`src/rtl/fsm_run_sched.sv`:
```
// fsm_run_sched: round-robin run-length detector shared by N_CH channels; in: clock, reset_n, req/x/clr[N_CH]; out: grant[N_CH], y_valid, y, y_ch[CHW], y_level
module fsm_run_sched #(
  parameter int N_CH = 4,
  parameter int RUN_LEN = 4,
  localparam int CHW = $clog2(N_CH),
  localparam int CW = $clog2(RUN_LEN)
) (
  input  logic            clock,
  input  logic            reset_n,
  input  logic [N_CH-1:0] req,
  input  logic [N_CH-1:0] x,
  input  logic [N_CH-1:0] clr,
  output logic [N_CH-1:0] grant,
  output logic            y_valid,
  output logic            y,
  output logic [CHW-1:0]  y_ch,
  output logic            y_level
);
  localparam logic [CW-1:0] TOP = CW'(RUN_LEN - 1);
  logic [N_CH-1:0] e, elig;
  logic [N_CH-1:0][CW-1:0] c;
  logic [CHW-1:0] ptr, k, j, nptr;
  logic any, match, wrap, e_n, hit;
  logic [CW-1:0] c_n;
  assign elig = req & ~clr;
  assign any = |elig;
  always_comb begin
    k = '0;
    j = '0;
    for (int o = N_CH - 1; o >= 0; o--) begin
      j = CHW'((int'(ptr) + o) % N_CH);
      k = elig[j] ? j : k;
    end
  end
  assign grant = (reset_n && any) ? N_CH'(1) << k : '0;
  assign nptr = (k == CHW'(N_CH - 1)) ? '0 : k + CHW'(1);
  assign match = x[k] == e[k];
  assign wrap = c[k] == TOP;
  assign c_n = (match && !wrap) ? c[k] + CW'(1) : '0;
  assign e_n = e[k] ^ (match & wrap);
  assign hit = c_n == TOP;
  always_ff @(posedge clock or negedge reset_n) begin
    if (!reset_n) begin
      e <= '0;
      c <= '0;
      ptr <= '0;
      y_valid <= 1'b0;
      y <= 1'b0;
      y_ch <= '0;
      y_level <= 1'b0;
    end else begin
      for (int i = 0; i < N_CH; i++) begin
        if (clr[i]) begin
          e[i] <= 1'b0;
          c[i] <= '0;
        end
      end
      y_valid <= any;
      if (any) begin
        e[k] <= e_n;
        c[k] <= c_n;
        ptr <= nptr;
        y <= hit;
        y_ch <= k;
        y_level <= e[k];
      end
    end
  end
endmodule
```
`config.mk`:
```
export PLATFORM = ihp-sg13g2
export DESIGN_NAME = fsm_run_sched
export DESIGN_NICKNAME = d
export VERILOG_FILES = /design/src/rtl/fsm_run_sched.sv
export SDC_FILE = /design/constraint.sdc
export NUM_CORES = 1
export LEC_CHECK = 0
export ABC_CLOCK_PERIOD_IN_PS = 1400
export BUFFER_PORTS_ARGS = -buffer_cell sg13g2_buf_2
export CAP_MARGIN = 25
export CORE_MARGIN = 20
export CORE_UTILIZATION = 40
export CTS_BUF_LIST = sg13g2_buf_16
export CTS_CLUSTER_DIAMETER = 50
export DETAILED_ROUTE_END_ITERATION = 8
export PLACE_DENSITY = 0.72
export SKIP_CTS_REPAIR_TIMING = 1
export SLEW_MARGIN = 20
export SYNTH_ARGS = -nofsm -noshare
export SYNTH_HDL_FRONTEND = slang
export SYNTH_SLANG_ARGS = --single-unit
```
`constraint.sdc`:
```
create_clock -name clock -period 1.4 [get_ports clock]
set_input_delay 0.21 -clock clock [delete_from_list [all_inputs] [get_ports clock]]
set_output_delay 0.21 -clock clock [all_outputs]
set_load 0.01 [all_outputs]
```
==> results.md, run 1 <==
* RSZ-0062 raised after global routing: true
* Metal4 GRT Util at 0%
* Pwr Total at between 1.5 and 2 mW
* Top post-synthesis cells by area: dfrbpq_1, mux2_1, mux4_1, nor2b_1, nand2b_1
* CTS root buf: buf_16
* CP startpoint kind: register
* Io pins at 23
* DRT antenna net count at 0
* R2R depth at 7
* Skew final at around 0.00059 ns
* Normalized max-slew margin at 90.3%
* Mapped Avg Cell Area at between 15 and 20 sq um
* Routed WL at approximately 4 mm
* Pin count of the biggest net entering global routing at 9
* CP bufs+invs at 1
* Most common flop cell mapped by yosys: dfrbpq_1
* Outcome: finished with violations
* Worst skew pair latency at 0.13 ns
* Synth Cell Area at approximately 1900 sq um
* Vias in the first global route at approximately 950
* Gr usage total at 4.93%
* Yosys cell types at 23
* Static leakage at between 100 and 150 nW
* Slew Limit Fails at 0
* Setup crit end kind: register
* Die footprint at 11,800 sq um
* # Max-Cap Violations at 0
* Comb power frac at 19.3%
* R2R setup slack at -0.1 ns
* Fin util at roughly 60%
* Initial antenna violation count at 0
* Initial DRC count at 50
* Max-fanout violation count at 0
* XOR/XNOR Fraction of Synth Area at under 10%
* Register Area at between 900 and 1000 sq um
* Cells after Synth at 94
* Post-synthesis sequential area ratio at between 40% and 50%
* Critical-path top delay cell: mux4_1
* Failing checks: setup timing
* Crit Path Class: register to register
* Reg clk slew, reported paths at around 0.02 ns
* Synth-to-Final Area Change at 39.0%
* DRT Pass-1 Iters at 4
* Clock share of power at a little over a third
* Critical Path AT at 1.51 ns
* Metal3 routed WL at 1.76 mm
* Switching Share at about 19%
* Max H-tree Level at 2
* Busiest grt layer: Metal2
* Core area at ~4400 sq um
* Final setup fails at 17
* Port Buffer Count at 22
* Grt Metal3 use at under 10%
* Top-area cell type share of the netlist area at 49.6%
* Delay-heaviest family, CP: multiplexers
* VDD IR-drop max at approximately 4.6 mV
* Setup ws final at -0.0966 ns
* Syn nets at 108
* Share of cells above drive strength 1 at approximately 28%
* Internal power at 1.57 mW
* Chip Width at 108 um
* Metal4 Wirelength at around 60 um
* Clock Sinks at 19
* FF-to-FF Start: ptr[1]$_DFFE_PN0P_
* Fillers at about 220
* WL/cell at around 26 um
* Vias at 900
* # Taps at 0
* Routed Metal2 length at 2.24 mm
* Max FO, Critical Path at 6
* CTS tree: built
* DPL Wire Length at roughly 3.2 mm
* Post-route DRC at 0
* Share of power burned in registers at 44.5%
* Setup WS pre-CTS at -0.188 ns
* Final hold vios at 0
* Number of buffers created by CTS at 5
* Class of the tightest hold or removal check: input pin to async pin
* Critical path, cell by cell: mux2_1 -> a221oi_1 -> buf_8 -> mux4_1 -> xnor2_1 -> nor2b_2 -> a21o_1
* Final Critical Period at between 1 and 1.5 ns
* Multi-input gate area at 924 sq um
* Overflow left after global routing at 0
* Yosys warns at 1
* Worst-Margin Slew at around 0.24 ns
* Hold Worst Slack at slightly below 0.3 ns
* First-pass GRT wire length at around 6.2 mm
* Global-route track usage on Metal2 at between 10% and 20%
* Fmax at 668 MHz
* Cell Pwr Density at 740 nW/um^2
* # rows at 17
* Crit-path max cell delay at approximately 0.25 ns
* Antenna cells at 0
* Final Cycle Share at 107%
* Initial core utilization at 42.8%
* Worst Path Required at approximately 1.4 ns
* Mux contribution to synthesized area at about 22%
* Fin Setup TNS at -1.08 ns
* Simple-gate share of the synthesized area at around a fifth
* Longest Clk Path Bufs at 2
* Vias/cell at approximately 5.8
* NetSw at ~0.36 mW
* Post-synthesis compound-gate area fraction at 5.80%
* Synthesized flop and latch total at 19
* Area leader, netlist: dfrbpq_1
* Reg-to-reg endpoint: y$_DFFE_PN0P_
* Final layout net count at 170
* RD Place Congestion at about 0.51
* Largest family of logic cells by synthesized area: multiplexers
* Die height at 108 um
-- synth_stat cells (2+ instances only) --
master,count
nand2_1,3
mux4_1,4
nor2b_1,14
nand2b_1,5
nand3_1,3
a21oi_1,3
nor2b_2,3
inv_1,4
and2_1,4
o21ai_1,2
nor2_1,4
a21o_1,3
mux2_1,14
dfrbpq_1,19
-- stage by stage --
stage,area [sq um],std cells
after floorplan,1880,94
after global placement,2290,143
after detailed placement,2290,143
after CTS,2520,149
after global routing,2610,155
final,2610,155
-- flip-flops by register name (all words and copies together), names as in the netlist --
signal	count
y_ch	2
y_valid	1
e	4
y	1
c	8
y_level	1
ptr	2
-- power groups by stage --
| stage | sequential (mW) | combinational (mW) | clock (mW) |
|---|---|---|---|
| global placement | 0.860 | 0.329 | 0 |
| floorplan | 0.858 | 0.213 | 0 |
| finish | 0.859 | 0.372 | 0.697 |
| global route | 0.865 | 0.397 | 0.721 |
| CTS | 0.859 | 0.340 | 0.702 |
| detailed placement | 0.863 | 0.337 | 0 |
-- worst max path at each step --
stage | slack (ns) | endpoint | depth (start not counted) | start
6_report | -0.1 | y$_DFFE_PN0P_ | 7 | ptr[1]$_DFFE_PN0P_
5_1_grt | -0.19 | e[1]$_DFF_PN0_ | 11 | ptr[1]$_DFFE_PN0P_
2_1_floorplan | -0.007 | y$_DFFE_PN0P_ | 8 | req[2]
3_5_place_dp | -0.19 | y$_DFFE_PN0P_ | 9 | req[2]
3_3_place_gp | -0.16 | y$_DFFE_PN0P_ | 9 | req[2]
4_1_cts | -0.20 | grant[0] | 9 | ptr[1]$_DFFE_PN0P_
-- cells in the final DEF (no fill, tap or decap) --
cell / instances
buf_2: 28
buf_1: 27
dfrbpq_1: 18
mux2_1: 14
nor2b_1: 13
nand2b_1: 5
inv_1: 5
buf_16: 5
nor2b_2: 4
mux4_1: 4
nand3_1: 3
nand2_1: 3
nor2_1: 3
and2_1: 3
a21o_1: 3
o21ai_1: 2
a21oi_1: 2
buf_8: 2
nor4_1: 1
nand3b_1: 1
nor2_2: 1
a221oi_1: 1
a22oi_1: 1
nor3_2: 1
xnor2_1: 1
xor2_1: 1
and2_2: 1
a21oi_2: 1
dfrbpq_2: 1
-- metal layers --
layer   vias to the layer above  share of wire [%]
Metal1                      473                  -
Metal2                      412                 55
Metal3                       15                 43
Metal4                        0                1.5
Metal5                        -                  0
-- cell families (layout without fill, tap and decap cells) --
family,Yosys count,in the layout
and+or+nand+nor,39,39
xor gates and xnor gates,2,2
AOI/OAI and AO/OA,10,10
muxes,18,18
DFF,19,19
buffers and inverters,6,67
-- layout make-up --
cell class	count	area share, %
clock buffers	5	8.70
clock inverters	1	0.209
inverters	4	0.835
multi-input cells	69	35.4
flip-flops and latches	19	35.8
repair buffers	57	19.1
-- worst reg2reg max path, stage delays in order (launching register included) --
cell	delay [ns]
dfrbpq_2	0.20
mux2_1	0.17
a221oi_1	0.20
buf_8	0.14
mux4_1	0.25
xnor2_1	0.10
nor2b_2	0.18
a21o_1	0.14
(Power assumes the default switching activity.)
==> run 2, diff against run 1 <==
Settings changed: BUFFER_PORTS_ARGS -buffer_cell sg13g2_buf_2 to -buffer_cell sg13g2_buf_4.
==> run 2 against run 1 <==
Net effect: the run still ends with setup timing unresolved; clock skew about the same; non-clock buffer count unchanged; register-to-register slack got worse by 0.05 ns; final area increased by 4.1%; routed wire length decreased by 3.0%; via count increased by 0.22%; flip-flop and latch count unchanged; critical path depth increased by 3; worst hold slack got worse by 0.019 ns; sequential power about the same; critical path type unchanged.
==> results.md, run 2 (same netlist as run 1, synthesis figures left out) <==
* Max FO, Critical Path at 5
* Fin Setup TNS at -1.74 ns
* Initial antenna violation count at 0
* Static leakage at ~130 nW
* Outcome: finished with violations
* Switching Share at 17.9%
* DRT antenna net count at 0
* Routed WL at approximately 4 mm
* Critical-path top delay cell: mux4_1
* Core area at between 4000 and 5000 sq um
* CTS root buf: buf_16
* Most frequent cells in the layout: buf_1, buf_4, dfrbpq_1
* Worst Path Required at about 1.4 ns
* Largest reg by FF count: c
* # Max-Cap Violations at 0
* Overflow left after global routing at 0
* Pwr Total at 1.94 mW
* Share of power burned in registers at about 44%
* Antenna cells at 0
* Worst-Margin Slew at about 0.24 ns
* # Taps at 0
* Io pins at 23
* Placed instance area at 2390 sq um
* Die footprint at 11,800 sq um
* Leading cell type in the layout, fill and taps excluded: buf_1
* Clock share of power at between 30% and 40%
* First-pass GRT wire length at ~6 mm
* CTS tree: built
* Final hold vios at 0
* Final layout net count at 170
* Setup crit end kind: register
* Failing checks: setup timing
* Synth-to-Final Area Change at 44.7%
* Multi-input gate area at about 900 sq um
* Critical path, cell by cell: buf_8 -> nand3b_1 -> buf_1 -> nor2_1 -> a221oi_1 -> buf_4 -> mux4_1 -> xnor2_1 -> nor2b_2 -> a21o_1
* WL/cell at approximately 25 um
* VDD IR-drop max at slightly below 9 mV
* NetSw at roughly 0.35 mW
* Fillers at between 200 and 250
* Max H-tree Level at 2
* Slew Limit Fails at 0
* RD Place Congestion at about 0.51
* Critical Path AT at ~1.6 ns
* Post-Place Cells at ~140
* Post-route DRC at 0
* Non-filler cells, final at approximately 160
* Comb power frac at approximately a fifth
* Share of cells above drive strength 1 at approximately 27%
* Vias at 902
* Die height at approximately 110 um
* Final Critical Period at 1.55 ns
* Delay-heaviest family, CP: buffers and inverters
* Biggest regs: c: 8 flops, e: 4 flops
* Crit-path max cell delay at approximately 0.25 ns
* DRT Pass-1 Iters at 4
* CP bufs+invs at 3
* Chip Width at 108 um
* Number of buffers created by CTS at 5
* Vias/cell at between 5 and 6
* Post-route cell area at 2710 sq um
* Metal3 routed WL at roughly 1.8 mm
* Worst skew pair latency at between 0.1 and 0.15 ns
* Crit Path Class: register to register
* Final setup fails at 17
* Setup ws final at -0.151 ns
* Port Buffer Count at 22
* DPL Wire Length at between 3 and 4 mm
* Max FFs per register at 8
* Register Area at just over 900 sq um
* Reg clk slew, reported paths at around 0.020 ns
* RSZ-0062 raised after global routing: true
* Fmax at approximately 640 MHz
* Normalized max-slew margin at about 90%
* Final Cycle Share at 111%
* Hold Worst Slack at 0.277 ns
* Class of the tightest hold or removal check: input pin to async pin
* Initial DRC count at 69
* Clock Sinks at 19
* Vias in the first global route at 918
* Cell Pwr Density at around 710 nW/um^2
* Longest Clk Path Bufs at 2
* Internal power at approximately 1.6 mW
* CP startpoint kind: register
* Pin count of the biggest net entering global routing at 9
* Initial core utilization at 42.8%
* Routed Metal2 length at a little over 2 mm
* # rows at 17
* Gr usage total at 4.77%
* Max-fanout violation count at 0
* Metal4 Wirelength at ~60 um
* Skew final at ~0.0011 ns
==> run 2: through the flow <==
stage          utilization, %  setup slack, ns
2_1_floorplan               -         -0.00709
3_3_place_gp             54.6           -0.163
3_5_place_dp             54.6           -0.243
4_1_cts                  59.9           -0.301
5_1_grt                  62.0           -0.211
6_report                 62.0           -0.151
==> run 2: layout make-up <==
class                   count  area share (%)
flip-flops and latches     19            34.4
multi-input cells          69            34.0
repair buffers             57            22.3
clock buffers               5            8.36
inverters                   4           0.802
clock inverters             1           0.201
==> run 2: power groups by stage <==
stage / Sequential (mW) / Combinational, mW / Clock [mW]
floorplan: 0.858 / 0.213 / 0
global placement: 0.861 / 0.342 / 0
detailed placement: 0.862 / 0.350 / 0
CTS: 0.857 / 0.352 / 0.703
global route: 0.864 / 0.411 / 0.723
finish: 0.859 / 0.385 / 0.691
==> run 2: final timing paths <==
| check | start | endpoint | slack (ns) | depth (start not counted) |
|---|---|---|---|---|
| worst min-delay path | reset_n | c[2]$_DFF_PN0_ | 0.28 | 1 |
| worst max-delay path | ptr[1]$_DFFE_PN0P_ | y$_DFFE_PN0P_ | -0.15 | 10 |
| min in group clock | y_ch[1]$_DFFE_PN0P_ | y_ch[1]$_DFFE_PN0P_ | 0.31 | 1 |
| max in group asynchronous | reset_n | ptr[0]$_DFFE_PN0P_ | 0.82 | 2 |
| worst max register to register | ptr[1]$_DFFE_PN0P_ | y$_DFFE_PN0P_ | -0.15 | 10 |
| worst min register to register | y_ch[1]$_DFFE_PN0P_ | y_ch[1]$_DFFE_PN0P_ | 0.31 | 1 |
==> run 2: metal layers <==
layer	vias to the layer above	share of wire (%)	track usage, %
Metal1	476	-	-
Metal2	412	52	11.5
Metal3	14	47	8.00
Metal4	0	1.5	0
Metal5	-	0	0
==> run 2: worst reg2reg max path, stage delays in order (launching register included) <==
cell and delay [ns]:
dfrbpq_2 0.19, buf_8 0.08, nand3b_1 0.07, buf_1 0.08, nor2_1 0.03, a221oi_1 0.12
buf_4 0.17, mux4_1 0.25, xnor2_1 0.12, nor2b_2 0.19, a21o_1 0.13
==> run 3, diff against run 2 <==
Settings changed: CTS_CLUSTER_DIAMETER 50 to 200, PLACE_DENSITY 0.72 to 0.75.
==> run 3 against run 2 <==
Net effect: the flow still finishes with violations (setup timing); sequential power about the same; total power rose by 0.90%; final cell count decreased by 1.3%; clock skew grew 0.00067 ns; worst hold slack worse by 0.0029 ns; clock power increased by 2%; non-clock buffer count shrank 2; critical path type unchanged; largest cell class unchanged.
==> results.md, run 3 (same netlist as run 1, synthesis figures left out) <==
* Max H-tree Level at 2
* Die height at 108 um
* Longest Clk Path Bufs at 2
* VDD IR-drop max at about 4.2 mV
* Vias/cell at just under 6
* Chip Width at around 110 um
* Fin util at around 63%
* Setup WS pre-CTS at -0.228 ns
* DPL Wire Length at between 3 and 4 mm
* Final layout net count at ~170
* Crit Path Class: register to register
* Die footprint at about 12,000 sq um
* Initial DRC count at 29
* First-pass GRT wire length at between 6 and 7 mm
* Routed WL at just over 4 mm
* Share of cells above drive strength 1 at between 20 and 30%
* Critical Path AT at 1.58 ns
* Vias at between 800 and 900
* Pin count of the biggest net entering global routing at 9
* Biggest regs: c: 8 flops, e: 4 flops
* Vias in the first global route at around 960
* Static leakage at roughly 130 nW
* Largest reg by FF count: c
* Slew Limit Fails at 0
* RSZ-0062 raised after global routing: true
* Max FO, Critical Path at 5
* Fmax at 641 MHz
* Final hold vios at 0
* Worst skew pair latency at around 0.13 ns
* Outcome: finished with violations
* # Max-Cap Violations at 0
* Most frequent cells in the layout: buf_1, buf_4, dfrbpq_1
* Skew final at 0.00173 ns
* Worst-Margin Slew at 0.234 ns
* CTS root buf: buf_16
* WL/cell at 26.3 um
* Max FFs per register at 8
* Final Cycle Share at 111%
* Core area at ~4400 sq um
* Io pins at 23
* Number of buffers created by CTS at 5
* DRT Pass-1 Iters at 4
* CTS tree: built
* Leading cell type in the layout, fill and taps excluded: buf_1
* Post-route DRC at 0
* Initial core utilization at 42.8%
* Failing checks: setup timing
* Placed instance area at 2410 sq um
* Setup crit end kind: register
* Port Buffer Count at 22
* Pwr Total at 1.95 mW
* Reg clk slew, reported paths at 0.02 ns
* RD Place Congestion at about 0.52
* Max-fanout violation count at 0
* Overflow left after global routing at 0
* Setup ws final at -0.160 ns
* Fin Setup TNS at -1.68 ns
* Cell Pwr Density at 710 nW/um^2
* # rows at 17
* Hold Worst Slack at around 0.27 ns
* Antenna cells at 0
* Normalized max-slew margin at between 90% and 100%
* # Taps at 0
* Clock Sinks at 19
* Gr usage total at under 10%
* Class of the tightest hold or removal check: input pin to async pin
* CP startpoint kind: register
* Post-Place Cells at around 150
* Non-filler cells, final at between 150 and 200
* Final setup fails at 14
* DRT antenna net count at 0
* Worst Path Required at about 1.4 ns
* Post-route cell area at around 2800 sq um
* Final Critical Period at around 1.6 ns
* Initial antenna violation count at 0
* Synth-to-Final Area Change at 46.6%
## run 3: changes by cell type in the layout (fill, tap and decap cells not counted), moves of 2 or more
| cell | delta |
|---|---|
| nor2_2 | +2 |
| buf_2 | -3 |
| buf_8 | +4 |
| nor2_1 | -2 |
| buf_4 | -2 |
## run 3: worst paths after layout
path,from,slack (ns),to,depth (start not counted)
worst min register to register,y_ch[0]$_DFFE_PN0P_,0.31,y_ch[0]$_DFFE_PN0P_,1
max in group asynchronous,reset_n,0.83,c[5]$_DFF_PN0_,2
worst max-delay path,ptr[1]$_DFFE_PN0P_,-0.16,y$_DFFE_PN0P_,7
worst min-delay path,reset_n,0.27,c[0]$_DFF_PN0_,1
min in group clock,y_ch[0]$_DFFE_PN0P_,0.31,y_ch[0]$_DFFE_PN0P_,1
worst max register to register,ptr[1]$_DFFE_PN0P_,-0.16,y$_DFFE_PN0P_,7
## run 3: critical path, stage by stage, from the launching register on
cell      delay [ns]
dfrbpq_2        0.19
mux2_1          0.17
a221oi_1        0.20
buf_4           0.19
mux4_1          0.26
xnor2_1         0.12
nor2b_2         0.19
a21o_1          0.13
## run 3: layout make-up
type | count | area [sq um]
inverters | 4 | 21.8
clock inverters | 1 | 5.44
fillers | 218 | 1630
multi-input cells | 69 | 929
clock buffers | 5 | 227
flip-flops and latches | 19 | 933
repair buffers | 55 | 635
## run 3: per-layer routing
metal   vias to the layer above  GRT usage [%]  wire length (um)
Metal5                        -              0                 0
Metal4                        0              0                20
Metal3                        8           7.95              1760
Metal2                      409           12.1              2250
Metal1                      468              -                 -
## run 3: report_power, final
| part | internal [mW] | switching (mW) |
|---|---|---|
| registers | 0.833 | 0.0253 |
| clock network | 0.521 | 0.181 |
| logic | 0.236 | 0.156 |
| total | 1.59 | 0.363 |
